## config.mk

```make
export PLATFORM = asap7
export DESIGN_NAME = imm_ext_pipe
export DESIGN_NICKNAME = d
export VERILOG_FILES = /design/src/rtl/imm_ext_pipe.sv
export SDC_FILE = /design/constraint.sdc
export NUM_CORES = 1
export LEC_CHECK = 0
export BUFFER_PORTS_ARGS = -buffer_cell BUFx2_ASAP7_75t_R
export CORE_MARGIN = 1
export CORE_UTILIZATION = 37
export CORNER = TC
export DETAILED_ROUTE_END_ITERATION = 10
export PLACE_DENSITY = 0.65
export SETUP_SLACK_MARGIN = 5.0
export SYNTH_ARGS = -nofsm -noshare
export SYNTH_HDL_FRONTEND = slang
export SYNTH_SLANG_ARGS = --single-unit
export TNS_END_PERCENT = 5
```

## constraint.sdc

```tcl
# times in ps, capacitances in fF
create_clock -name clk -period 344 [get_ports clk]
set_clock_uncertainty 5 [all_clocks]
set_input_delay 51.6 -clock clk [delete_from_list [all_inputs] [get_ports clk]]
set_output_delay 51.6 -clock clk [all_outputs]
set_load 1 [all_outputs]
```

## src/rtl/imm_ext_pipe.sv

```systemverilog
// Pipelined immediate-extension unit for the decode->execute path.
// Extends an immediate in one of five modes and carries it through STAGES valid/ready register stages.
module imm_ext_pipe #(
    parameter int unsigned IMM_W  = 16,
    parameter int unsigned DATA_W = 32,
    parameter int unsigned STAGES = 1
) (
    input  logic              clk,
    input  logic              reset,
    input  logic              in_valid,
    output logic              in_ready,
    input  logic [IMM_W-1:0]  imm,
    input  logic [2:0]        extop,
    input  logic [DATA_W-1:0] pc_plus4,
    input  logic              flush,
    output logic              out_valid,
    input  logic              out_ready,
    output logic [DATA_W-1:0] out_data,
    output logic              out_illegal
);

    localparam int unsigned EXT_W = DATA_W - IMM_W;

    logic [STAGES-1:0] valid;
    logic [STAGES-1:0] ready;
    logic [STAGES-1:0] stage_ill;
    logic [DATA_W-1:0] stage_data [STAGES];

    logic [DATA_W-1:0] z_ext;
    logic [DATA_W-1:0] s_ext;
    logic [DATA_W-1:0] ext_data;
    logic              ext_ill;

    // Extension result, computed in front of stage 0
    always_comb begin
        z_ext    = {{EXT_W{1'b0}}, imm};
        s_ext    = {{EXT_W{imm[IMM_W-1]}}, imm};
        ext_data = '0;
        ext_ill  = 1'b0;
        case (extop)
            3'd0:    ext_data = z_ext;
            3'd1:    ext_data = s_ext;
            3'd2:    ext_data = {imm, {EXT_W{1'b0}}};
            3'd3:    ext_data = s_ext << 2;
            3'd4:    ext_data = pc_plus4 + (s_ext << 2);
            default: ext_ill  = 1'b1;
        endcase
    end

    for (genvar k = 0; k < STAGES; k++) begin : g_stage
        logic              prev_valid;
        logic [DATA_W-1:0] prev_data;
        logic              prev_ill;
        logic              v_q;
        logic [DATA_W-1:0] d_q;
        logic              i_q;

        if (k == 0) begin : g_head
            assign prev_valid = in_valid;
            assign prev_data  = ext_data;
            assign prev_ill   = ext_ill;
        end else begin : g_body
            assign prev_valid = valid[k-1];
            assign prev_data  = stage_data[k-1];
            assign prev_ill   = stage_ill[k-1];
        end

        // Unrolled ready chain: a stage can move if any stage downstream has a bubble
        assign ready[k] = out_ready | ~(&valid[STAGES-1:k]);

        always_ff @(posedge clk) begin
            if (reset) begin
                v_q <= 1'b0;
                d_q <= '0;
                i_q <= 1'b0;
            end else begin
                if (flush) begin
                    v_q <= 1'b0;
                end else if (ready[k]) begin
                    v_q <= prev_valid;
                end
                if (ready[k] && prev_valid) begin
                    d_q <= prev_data;
                    i_q <= prev_ill;
                end
            end
        end

        assign valid[k]      = v_q;
        assign stage_data[k] = d_q;
        assign stage_ill[k]  = i_q;
    end

    assign in_ready    = ready[0];
    assign out_valid   = valid[STAGES-1];
    assign out_data    = stage_data[STAGES-1];
    assign out_illegal = stage_ill[STAGES-1];

endmodule
```

# Word-level counts from Yosys, hierarchy flattened
# Cells that the tools add are included.
# Widths: inputs -> output; s select.
[word_totals]
regBits = 34
word_cells = 16
[classes]
bitwise = 2
eq_ne = 4
reduce_logical = 4
add_sub_neg = 1
n_mux = 2
[ops]
columns = ["cell", "count"]
rows = [
  ["$pmux 32 s5", 1],
  ["$add 32x32->32", 1],
  ["$eq 3x2->1 const B", 2],
  ["$reduce_or 5->1", 1],
  ["$eq 3x1->1 const B", 1],
  ["$eq 3x3->1 const B", 1],
  ["$logic_not 3->1", 1],
  ["$reduce_or 2->1", 1],
  ["$logic_and 1x1->1", 1],
  ["$mux 1", 1],
  ["$not 1->1", 1],
  ["$or 1x1->1", 1],
]

# Logic depth before layout (Yosys ltp)
# Gate-level depths: netlist (run 1).
[logic_depth]
ltp_word = 3
depth_mapped = 9
mapped_depth_nobuf = 9

# Worst setup path after synthesis (run 1)
# OpenSTA, ideal clock, no wires.
[synth_timing]
kind = "input to register"
from = "input imm[0]"
to = "register g_stage[0].d_q[16] (netlist: out_data[16])"
cell_stages = 9
required_time_ps = 321.6
t_arrival_ps = 302.0
path_slack_ps = 19.6
setup_ps = 17.4
n_path_buf = 0
cell_sequence = "AND2x2 -> FAx1 -> INVx1 -> MAJx2 -> OA21x2 -> OA211x2 -> OR3x1 -> XOR2x2 -> OA21x2"
[synth_via]
elab_chain_len = 2
[synth_rtl]
columns = ["item", "line", "rtl"]
rows = [
  ["start: declaration", "12", "input logic [IMM_W-1:0] imm,"],
  ["$add 32x32->32", "45", "3'd4: ext_data = pc_plus4 + (s_ext << 2);"],
  ["$pmux 32 s5 *", "40", "case (extop)"],
  ["end signal: assignment", "83", "d_q <= prev_data;"],
  ["end: declaration", "55", "logic [DATA_W-1:0] d_q;"],
]
# Mark *: on every way between the ends. The rest lies on a longest branch, timed or not.
# A chain may end at the register's enable or synchronous reset.

# Worst setup path in the final report (run 1)
# Same ends and word-level chain as after synthesis.

==> results.sh, run 1 <==
export IMPL_grt_ovfl_total=0
export IMPL_yosys_area_top_type="DFFHQNx1"
export IMPL_design_area_um2=70.6
export IMPL_clk_pin_slew_ps=23
export IMPL_powerDensity_nw_per_um2=5840
export IMPL_initial_core_util=0.377
export IMPL_hold_violations=0
export IMPL_postCtsHoldBufs=0
export IMPL_crit_path_end_kind="flop"
export IMPL_required_ps=383
export IMPL_grt_first_pass_wirelength_um=2510
export IMPL_clock_sinks=34
export IMPL_outcome="completed"
export IMPL_fmax_ghz=3.30
export IMPL_leakage_uw=0.0567
export IMPL_holdCritStartpoint="reset"
export IMPL_synth_nets=585
export IMPL_min_period_ps=303
export IMPL_cts_buffer_depth=2
export IMPL_slew_violations=0
export IMPL_setup_slack_ps=40.6
export IMPL_layout_nets=674
export IMPL_critPathLaunchType="input port"
export IMPL_reg2reg_slack_ps=78
export IMPL_synthArstFlopShare=0
export IMPL_cts_setup_buffers=0
export IMPL_setup_violations_final=0
export IMPL_place_area_um2=69.8
export IMPL_rsz0062_at_grt="false"
export IMPL_drt_iter0_markers=100
export IMPL_r2r_start="out_valid"
export IMPL_wl_m2_um=595
export IMPL_dp_hpwl_um=1350
export IMPL_drive_above_1_share=0.492
export IMPL_slew_headroom=0.694
export IMPL_path_class="input port to flop"
export IMPL_drtPass1Iterations=4
export IMPL_postSynthCellCount=528
export IMPL_regArea_um2=9.91
export IMPL_numCtsBuffers=5
export IMPL_post_place_ws_ps=-19.4
export IMPL_multi_input_area_um2=46.0
export IMPL_ys_seq_area_frac=0.162
export IMPL_routabilityCongestion=0.605
export IMPL_ctsResizeCount=0
export IMPL_wl_m3_um=786
export IMPL_cts_tree="done"
export IMPL_ant_nets=0
export IMPL_synthTopCellsByArea="DFFHQNx1 16%, AO21x1 8.0%, XOR2x2 7.1%"
export IMPL_n_antenna_cell=0
export IMPL_htree_levels=2
export IMPL_die_w_um=14.9
export IMPL_grt_max_degree=26
export IMPL_dieArea_um2=221
export IMPL_holdPathStages=2
export IMPL_n_fill_cell=841
export IMPL_routedWlPerCell_um=2.31
export IMPL_synth_cell_types=44
export IMPL_routed_wirelength_um=1650
export IMPL_critPathMaxFanout=6
export IMPL_grt_total_usage=0.0879
export IMPL_num_vias=5416
export IMPL_whs_endpoint="out_illegal"
export IMPL_rows=47
export IMPL_reg2reg_depth=7
export IMPL_dieHeight_um=14.9
export IMPL_m4WireLength_um=191
export IMPL_yosysWarnings=1
export IMPL_vias_per_cell=7.61
export IMPL_synth_ff_type="DFFHQNx1"
export IMPL_io_pins=91
export IMPL_hp_class="input port to flop"
export IMPL_area_growth_pct=15.2
export IMPL_r2r_end="out_data[27]"
export IMPL_io_buffers=90
export IMPL_ir_drop_v=0.00156
export IMPL_core_um2=162
export IMPL_min_period_over_period=0.882
export IMPL_syn_area_per_cell_um2=0.116
export IMPL_grt_pass1_vias=4920
export IMPL_cts_root_buf="BUFx4"
export IMPL_power_uw=413
export IMPL_drc=0
export IMPL_clk_latency_ps=56
export IMPL_synth_top_area_frac=0.162
export IMPL_drv_cap=0
export IMPL_tightest_slew_ps=97.9
export IMPL_synth_seq_cells=34
export IMPL_syn_area_um2=61.3
export IMPL_arrival_ps=343
==> layer usage <==
metal  GRT usage  up-vias  part of all wire
M2         0.196     2878              0.36
M3         0.176      390              0.48
M5        0.0292        0             0.044
M6             0        0                 0
M7             0        -                 0
M1             -     2086                 -
M4        0.0249       62              0.12
==> synth_stat cells, types with 11 or more instances <==
library cell  count
NAND2x1          19
MAJx2            11
NOR2x1           13
OR3x1            19
OA21x2           35
AO21x1           56
DFFHQNx1         34
XNOR2x2          12
OA211x2          26
AND2x2           42
XOR2x2           27
AO221x1          20
BUFx2            17
OAI21x1          13
AND3x1           25
OR2x2            11
INVx1            55
==> metrics by stage <==
step                cells  hold WS [ps]  utilization  TNS (ps)
floorplan             528          53.7            -         0
global placement      704          58.8        0.430     -54.9
detailed placement    704          61.0        0.430     -71.9
CTS                   712          19.1        0.435         0
global route          712          20.8        0.435         0
finish                712          19.3        0.435         0
==> placed cells by master (no fill, tap or decap), types with 4 or more instances in the layout <==
| cell type | count |
|---|---|
| BUFx2 | 90 |
| AO21x1 | 56 |
| INVx1 | 55 |
| AND2x2 | 42 |
| OA21x2 | 35 |
| DFFHQNx1 | 34 |
| XOR2x2 | 27 |
| OA211x2 | 26 |
| AND3x1 | 25 |
| BUFx3 | 22 |
| AO221x1 | 20 |
| NAND2x1 | 19 |
| OR3x1 | 19 |
| NOR2x1 | 13 |
| OAI21x1 | 13 |
| XNOR2x2 | 12 |
| OR2x2 | 11 |
| MAJx2 | 11 |
| AOI21x1 | 10 |
| AND4x1 | 7 |
| OR4x1 | 7 |
| AO22x1 | 6 |
| AO32x1 | 6 |
| BUFx4 | 5 |
| AO31x2 | 4 |
| AOI211x1 | 4 |
| OR5x1 | 4 |
==> critical path, cell delays in order <==
cell     delay (ps)
BUFx2            22
AND2x2           27
FAx1             29
INVx1            16
MAJx2            31
OA21x2           32
OA211x2          34
OR3x1            38
XOR2x2           38
OA21x2           21
==> layout make-up <==
cell class              count  area share
clock inverters             2     0.00207
clock buffers               6     0.00888
multi-input cells         407       0.652
well taps                  94      0.0388
inverters                  56      0.0349
repair buffers            113       0.123
flip-flops and latches     34       0.140
==> registers in the layout (all words and copies together) (netlist names) <==
register / cells
out_valid: 1
out_data: 32
out_illegal: 1
==> worst max path at each step <==
stage | startpoint | endpoint | slack [ps] | cells past startpoint
2_1_floorplan | imm[0] | out_data[16] | 20 | 9
3_3_place_gp | imm[0] | out_data[16] | -17 | 10
3_5_place_dp | imm[0] | out_data[16] | -19 | 10
4_1_cts | imm[0] | out_data[16] | 43 | 10
5_1_grt | imm[0] | out_data[16] | 34 | 10
6_report | imm[0] | out_data[16] | 41 | 10
==> kinds of logic (layout without fill, tap and decap cells) <==
family,Yosys count,after routing,synth area share
AO/OA/AOI/OAI,196,196,0.376
buffers and inverters,87,177,0.0873
AND/OR/NAND/NOR,155,155,0.232
adder cells (fa/ha/maj),12,12,0.0269
flip-flops,34,34,0.162
XOR/XNOR,44,44,0.116
==> power by group <==
group / switching [µW] / internal, µW / total [µW]
logic: 100 / 102 / 202
clock network: 44.4 / 34.0 / 78.3
registers: 4.25 / 128 / 132
Power figures use the tool's default switching activity.
==> run 2: changes to the inputs <==
Settings changed: MAX_ROUTING_LAYER set to M5.
==> results.sh, run 2 (synthesis gave the netlist of run 1 again) <==
export IMPL_wl_m3_um=777
export IMPL_ctsResizeCount=0
export IMPL_utilization=0.436
export IMPL_layout_cells_non_filler=713
export IMPL_wl_m2_um=610
export IMPL_drv_cap=0
export IMPL_power_uw=413
export IMPL_holdCritStartpoint="reset"
export IMPL_routed_wirelength_um=1630
export IMPL_drc=0
export IMPL_hp_class="input port to flop"
export IMPL_whs_endpoint="out_illegal"
export IMPL_dieArea_um2=221
export IMPL_n_antenna_cell=0
export IMPL_slew_headroom=0.709
export IMPL_timing_critical_path_mode_cell="OA21x2"
export IMPL_placedCellCount=705
export IMPL_num_vias=5265
export IMPL_routedWlPerCell_um=2.28
export IMPL_design_area_um2=70.7
export IMPL_clk_pin_slew_ps=23
export IMPL_r2r_start="out_valid"
export IMPL_ir_drop_v=0.00153
export IMPL_grt_ovfl_total=0
export IMPL_clock_sinks=34
export IMPL_critPathLaunchType="input port"
export IMPL_outcome="completed"
export IMPL_layout_common_cells="90 x BUFx2, 56 x AO21x1, 55 x INVx1, 42 x AND2x2, 35 x OA21x2"
export IMPL_cts_setup_buffers=0
export IMPL_slowest_delay_ps=38
export IMPL_grt_pass1_vias=4939
export IMPL_place_area_um2=70.0
export IMPL_cp_slowest_cell="OR3x1"
export IMPL_rows=47
export IMPL_drive_above_1_share=0.493
export IMPL_path_class="input port to flop"
export IMPL_slew_violations=0
export IMPL_drt_iter0_markers=114
export IMPL_die_w_um=14.9
export IMPL_io_pins=91
export IMPL_layout_commonest_cell="BUFx2"
export IMPL_min_period_ps=297
export IMPL_htree_levels=2
export IMPL_numCtsBuffers=5
export IMPL_tightest_slew_ps=93.0
export IMPL_setup_violations_final=0
export IMPL_dieHeight_um=14.9
export IMPL_rsz0062_at_grt="false"
export IMPL_path_cells="BUFx2, AND2x2, FAx1, INVx1, MAJx2, OA21x2, OA211x2, OR3x1, XOR2x2, OA21x2"
export IMPL_critPathMaxFanout=6
export IMPL_reg2reg_slack_ps=79
export IMPL_arrival_ps=337
export IMPL_reg2reg_depth=7
export IMPL_min_period_over_period=0.864
export IMPL_clk_latency_ps=56
export IMPL_cts_buffer_depth=2
export IMPL_dp_hpwl_um=1340
export IMPL_hold_violations=0
export IMPL_vias_per_cell=7.38
export IMPL_tns_ps=0
export IMPL_layout_nets=675
export IMPL_fmax_ghz=3.37
export IMPL_drtPass1Iterations=4
export IMPL_leakage_uw=0.0569
export IMPL_grt_first_pass_wirelength_um=2520
export IMPL_holdPathStages=2
export IMPL_grt_max_degree=26
export IMPL_m4WireLength_um=176
export IMPL_crit_path_end_kind="flop"
export IMPL_cts_root_buf="BUFx4"
export IMPL_core_um2=162
export IMPL_grt_total_usage=0.114
export IMPL_ant_nets=0
export IMPL_r2r_end="out_data[27]"
export IMPL_initial_core_util=0.377
export IMPL_largest_register_ff_count=32
export IMPL_io_buffers=90
export IMPL_required_ps=384
export IMPL_powerDensity_nw_per_um2=5840
export IMPL_cts_tree="done"
export IMPL_routabilityCongestion=0.650
export IMPL_area_growth_pct=15.4
export IMPL_postCtsHoldBufs=0
run 2: changes by cell type in the layout (fill, tap and decap cells not counted):
cell,delta
BUFx6f,+1
run 2: cell type report:
class,instances,area (µm²)
inverter,56,2.46
sequential,34,9.91
tap,94,2.74
clock buffer,6,0.627
multi-input combinational,407,46.0
clock inverter,2,0.146
timing repair buffer,114,8.84
fill,888,91.7
run 2: how the worst max path moves through the flow:
stage           start      endpoint
2_1_floorplan  imm[0]  out_data[16]
3_3_place_gp   imm[0]  out_data[16]
3_5_place_dp   imm[0]  out_data[16]
4_1_cts        imm[0]  out_data[16]
5_1_grt        imm[0]  out_data[16]
6_report       imm[0]  out_data[16]
run 2: per-stage QoR:
stage | hold WS [ps] | worst slack [ps]
after global placement | 58.0 | -13.3
after floorplan | 53.7 | 19.6
final | 19.3 | 46.9
after global routing | 17.8 | 43.3
after detailed placement | 61.9 | -13.5
after CTS | 18.3 | 48.8
run 2: metal layers:
metal,track usage,share of wire,up-vias
M1,-,-,2089
M5,0.0288,0.039,0
M7,-,0,-
M2,0.196,0.37,2775
M3,0.176,0.48,345
M4,0.0226,0.11,56
M6,-,0,0
run 2: power breakdown:
group | switching, µW | leakage, µW | internal [µW]
Sequential | 4.16 | 0.00767 | 128
Combinational | 100 | 0.0484 | 102
Clock | 45.1 | 0.000887 | 34.0
Total | 149 | 0.0569 | 264
run 2: critical path, delay by kind of cell:
kind	cells	cell delay [ps]
AOI/OAI and AO/OA	3	87
xor gates and xnor gates	1	37
adders and majority gates	2	56
buffers and inverters	2	38
and+or+nand+nor	2	64
==> run 3: changes to the inputs <==
Settings changed: CTS_BUF_LIST set to BUFx8_ASAP7_75t_R.
==> results.sh, run 3 (synthesis gave the netlist of run 1 again) <==
export IMPL_ir_drop_v=0.00174
export IMPL_die_w_um=14.9
export IMPL_num_vias=5321
export IMPL_cts_buffer_depth=2
export IMPL_hp_class="input port to flop"
export IMPL_numCtsBuffers=5
export IMPL_layout_commonest_cell="BUFx2"
export IMPL_n_fill_cell=886
export IMPL_design_area_um2=71.2
export IMPL_place_area_um2=70.0
export IMPL_setup_violations_final=0
export IMPL_utilization=0.438
export IMPL_dieArea_um2=221
export IMPL_n_antenna_cell=0
export IMPL_routed_wirelength_um=1620
export IMPL_grt_ovfl_total=0
export IMPL_min_period_over_period=0.890
export IMPL_grt_pass1_vias=4939
export IMPL_m4WireLength_um=159
export IMPL_holdWs_ps=30.5
export IMPL_htree_levels=2
export IMPL_routedWlPerCell_um=2.27
export IMPL_grt_first_pass_wirelength_um=2520
export IMPL_clock_sinks=34
export IMPL_layout_common_cells="90 x BUFx2, 56 x AO21x1, 55 x INVx1, 42 x AND2x2, 35 x OA21x2"
export IMPL_tightest_slew_ps=97.9
export IMPL_slew_violations=0
export IMPL_postCtsHoldBufs=0
export IMPL_slew_headroom=0.694
export IMPL_critPathMaxFanout=6
export IMPL_cts_tree="done"
export IMPL_core_um2=162
export IMPL_vias_per_cell=7.46
export IMPL_post_place_ws_ps=-13.5
export IMPL_min_period_ps=306
export IMPL_path_class="input port to flop"
export IMPL_cts_setup_buffers=0
export IMPL_wl_m2_um=622
export IMPL_outcome="completed"
export IMPL_powerDensity_nw_per_um2=6230
export IMPL_ctsResizeCount=0
export IMPL_routabilityCongestion=0.650
export IMPL_dp_hpwl_um=1340
export IMPL_grt_max_degree=26
export IMPL_drtPass1Iterations=5
export IMPL_drt_iter0_markers=121
export IMPL_drv_cap=0
export IMPL_drc=0
export IMPL_initial_core_util=0.377
export IMPL_leakage_uw=0.0576
export IMPL_wl_m3_um=774
export IMPL_largest_register_ff_count=32
export IMPL_crit_path_end_kind="flop"
export IMPL_clk_pin_slew_ps=16
export IMPL_arrival_ps=345
export IMPL_rsz0062_at_grt="false"
export IMPL_placedCellCount=705
export IMPL_cts_root_buf="BUFx8"
export IMPL_required_ps=383
export IMPL_hold_violations=0
export IMPL_layout_cells_non_filler=713
export IMPL_io_pins=91
export IMPL_rows=47
export IMPL_drive_above_1_share=0.493
export IMPL_setup_slack_ps=37.8
export IMPL_ant_nets=0
export IMPL_clk_latency_ps=47
export IMPL_layout_nets=675
export IMPL_area_growth_pct=16.1
export IMPL_fmax_ghz=3.27
export IMPL_io_buffers=90
export IMPL_critPathLaunchType="input port"
export IMPL_dieHeight_um=14.9
export IMPL_routed_top_layer="M5"
export IMPL_grt_total_usage=0.114
run 3: changes by cell type in the layout (fill, tap and decap cells not counted):
cell    previous run  this run
BUFx4              5         0
BUFx4f             1         0
BUFx8              0         6
run 3: layout make-up:
cell class                      instances  area [µm²]  share of cell area
Multi-Input combinational cell        407        46.0               0.647
Clock buffer                            6        1.05              0.0148
Sequential cell                        34        9.91               0.139
Timing Repair Buffer                  114        8.84               0.124
Inverter                               56        2.46              0.0346
Clock inverter                          2       0.146             0.00205
Tap cell                               94        2.74              0.0385
run 3: per-layer routing:
layer | vias up | GRT usage
M1 | 2089 | -
M2 | 2832 | 0.197
M3 | 334 | 0.176
M4 | 66 | 0.0226
M5 | 0 | 0.0277
M6 | 0 | -
M7 | - | -
run 3: through the flow:
stage	power (µW)	TNS (ps)
after global placement	337	-32.2
final	443	0
after floorplan	290	0
after global routing	457	0
after CTS	444	0
after detailed placement	338	-38.8
run 3: critical path, stage by stage:
cell     delay, ps
BUFx2           22
AND2x2          26
FAx1            26
INVx1           16
MAJx2           31
OA21x2          32
BUFx3           24
OA21x2          26
OA211x2         34
OR3x1           33
AO31x2          20
run 3: path summary, 6_finish.rpt:
check	from	to	slack, ps	depth (start not counted)
setup / recovery	imm[0]	out_data[22]	38	11
hold / removal	reset	out_illegal	31	2
setup reg to reg	out_valid	out_data[27]	80	7
hold reg to reg	out_data[10]	out_data[10]	62	1
run 3: report_power, final:
group / leakage (µW) / internal (µW) / switching (µW) / total [µW]
logic: 0.0484 / 102 / 100 / 202
registers: 0.00767 / 129 / 4.15 / 133
clock network: 0.00159 / 61.4 / 46.4 / 108
total: 0.0576 / 292 / 151 / 443
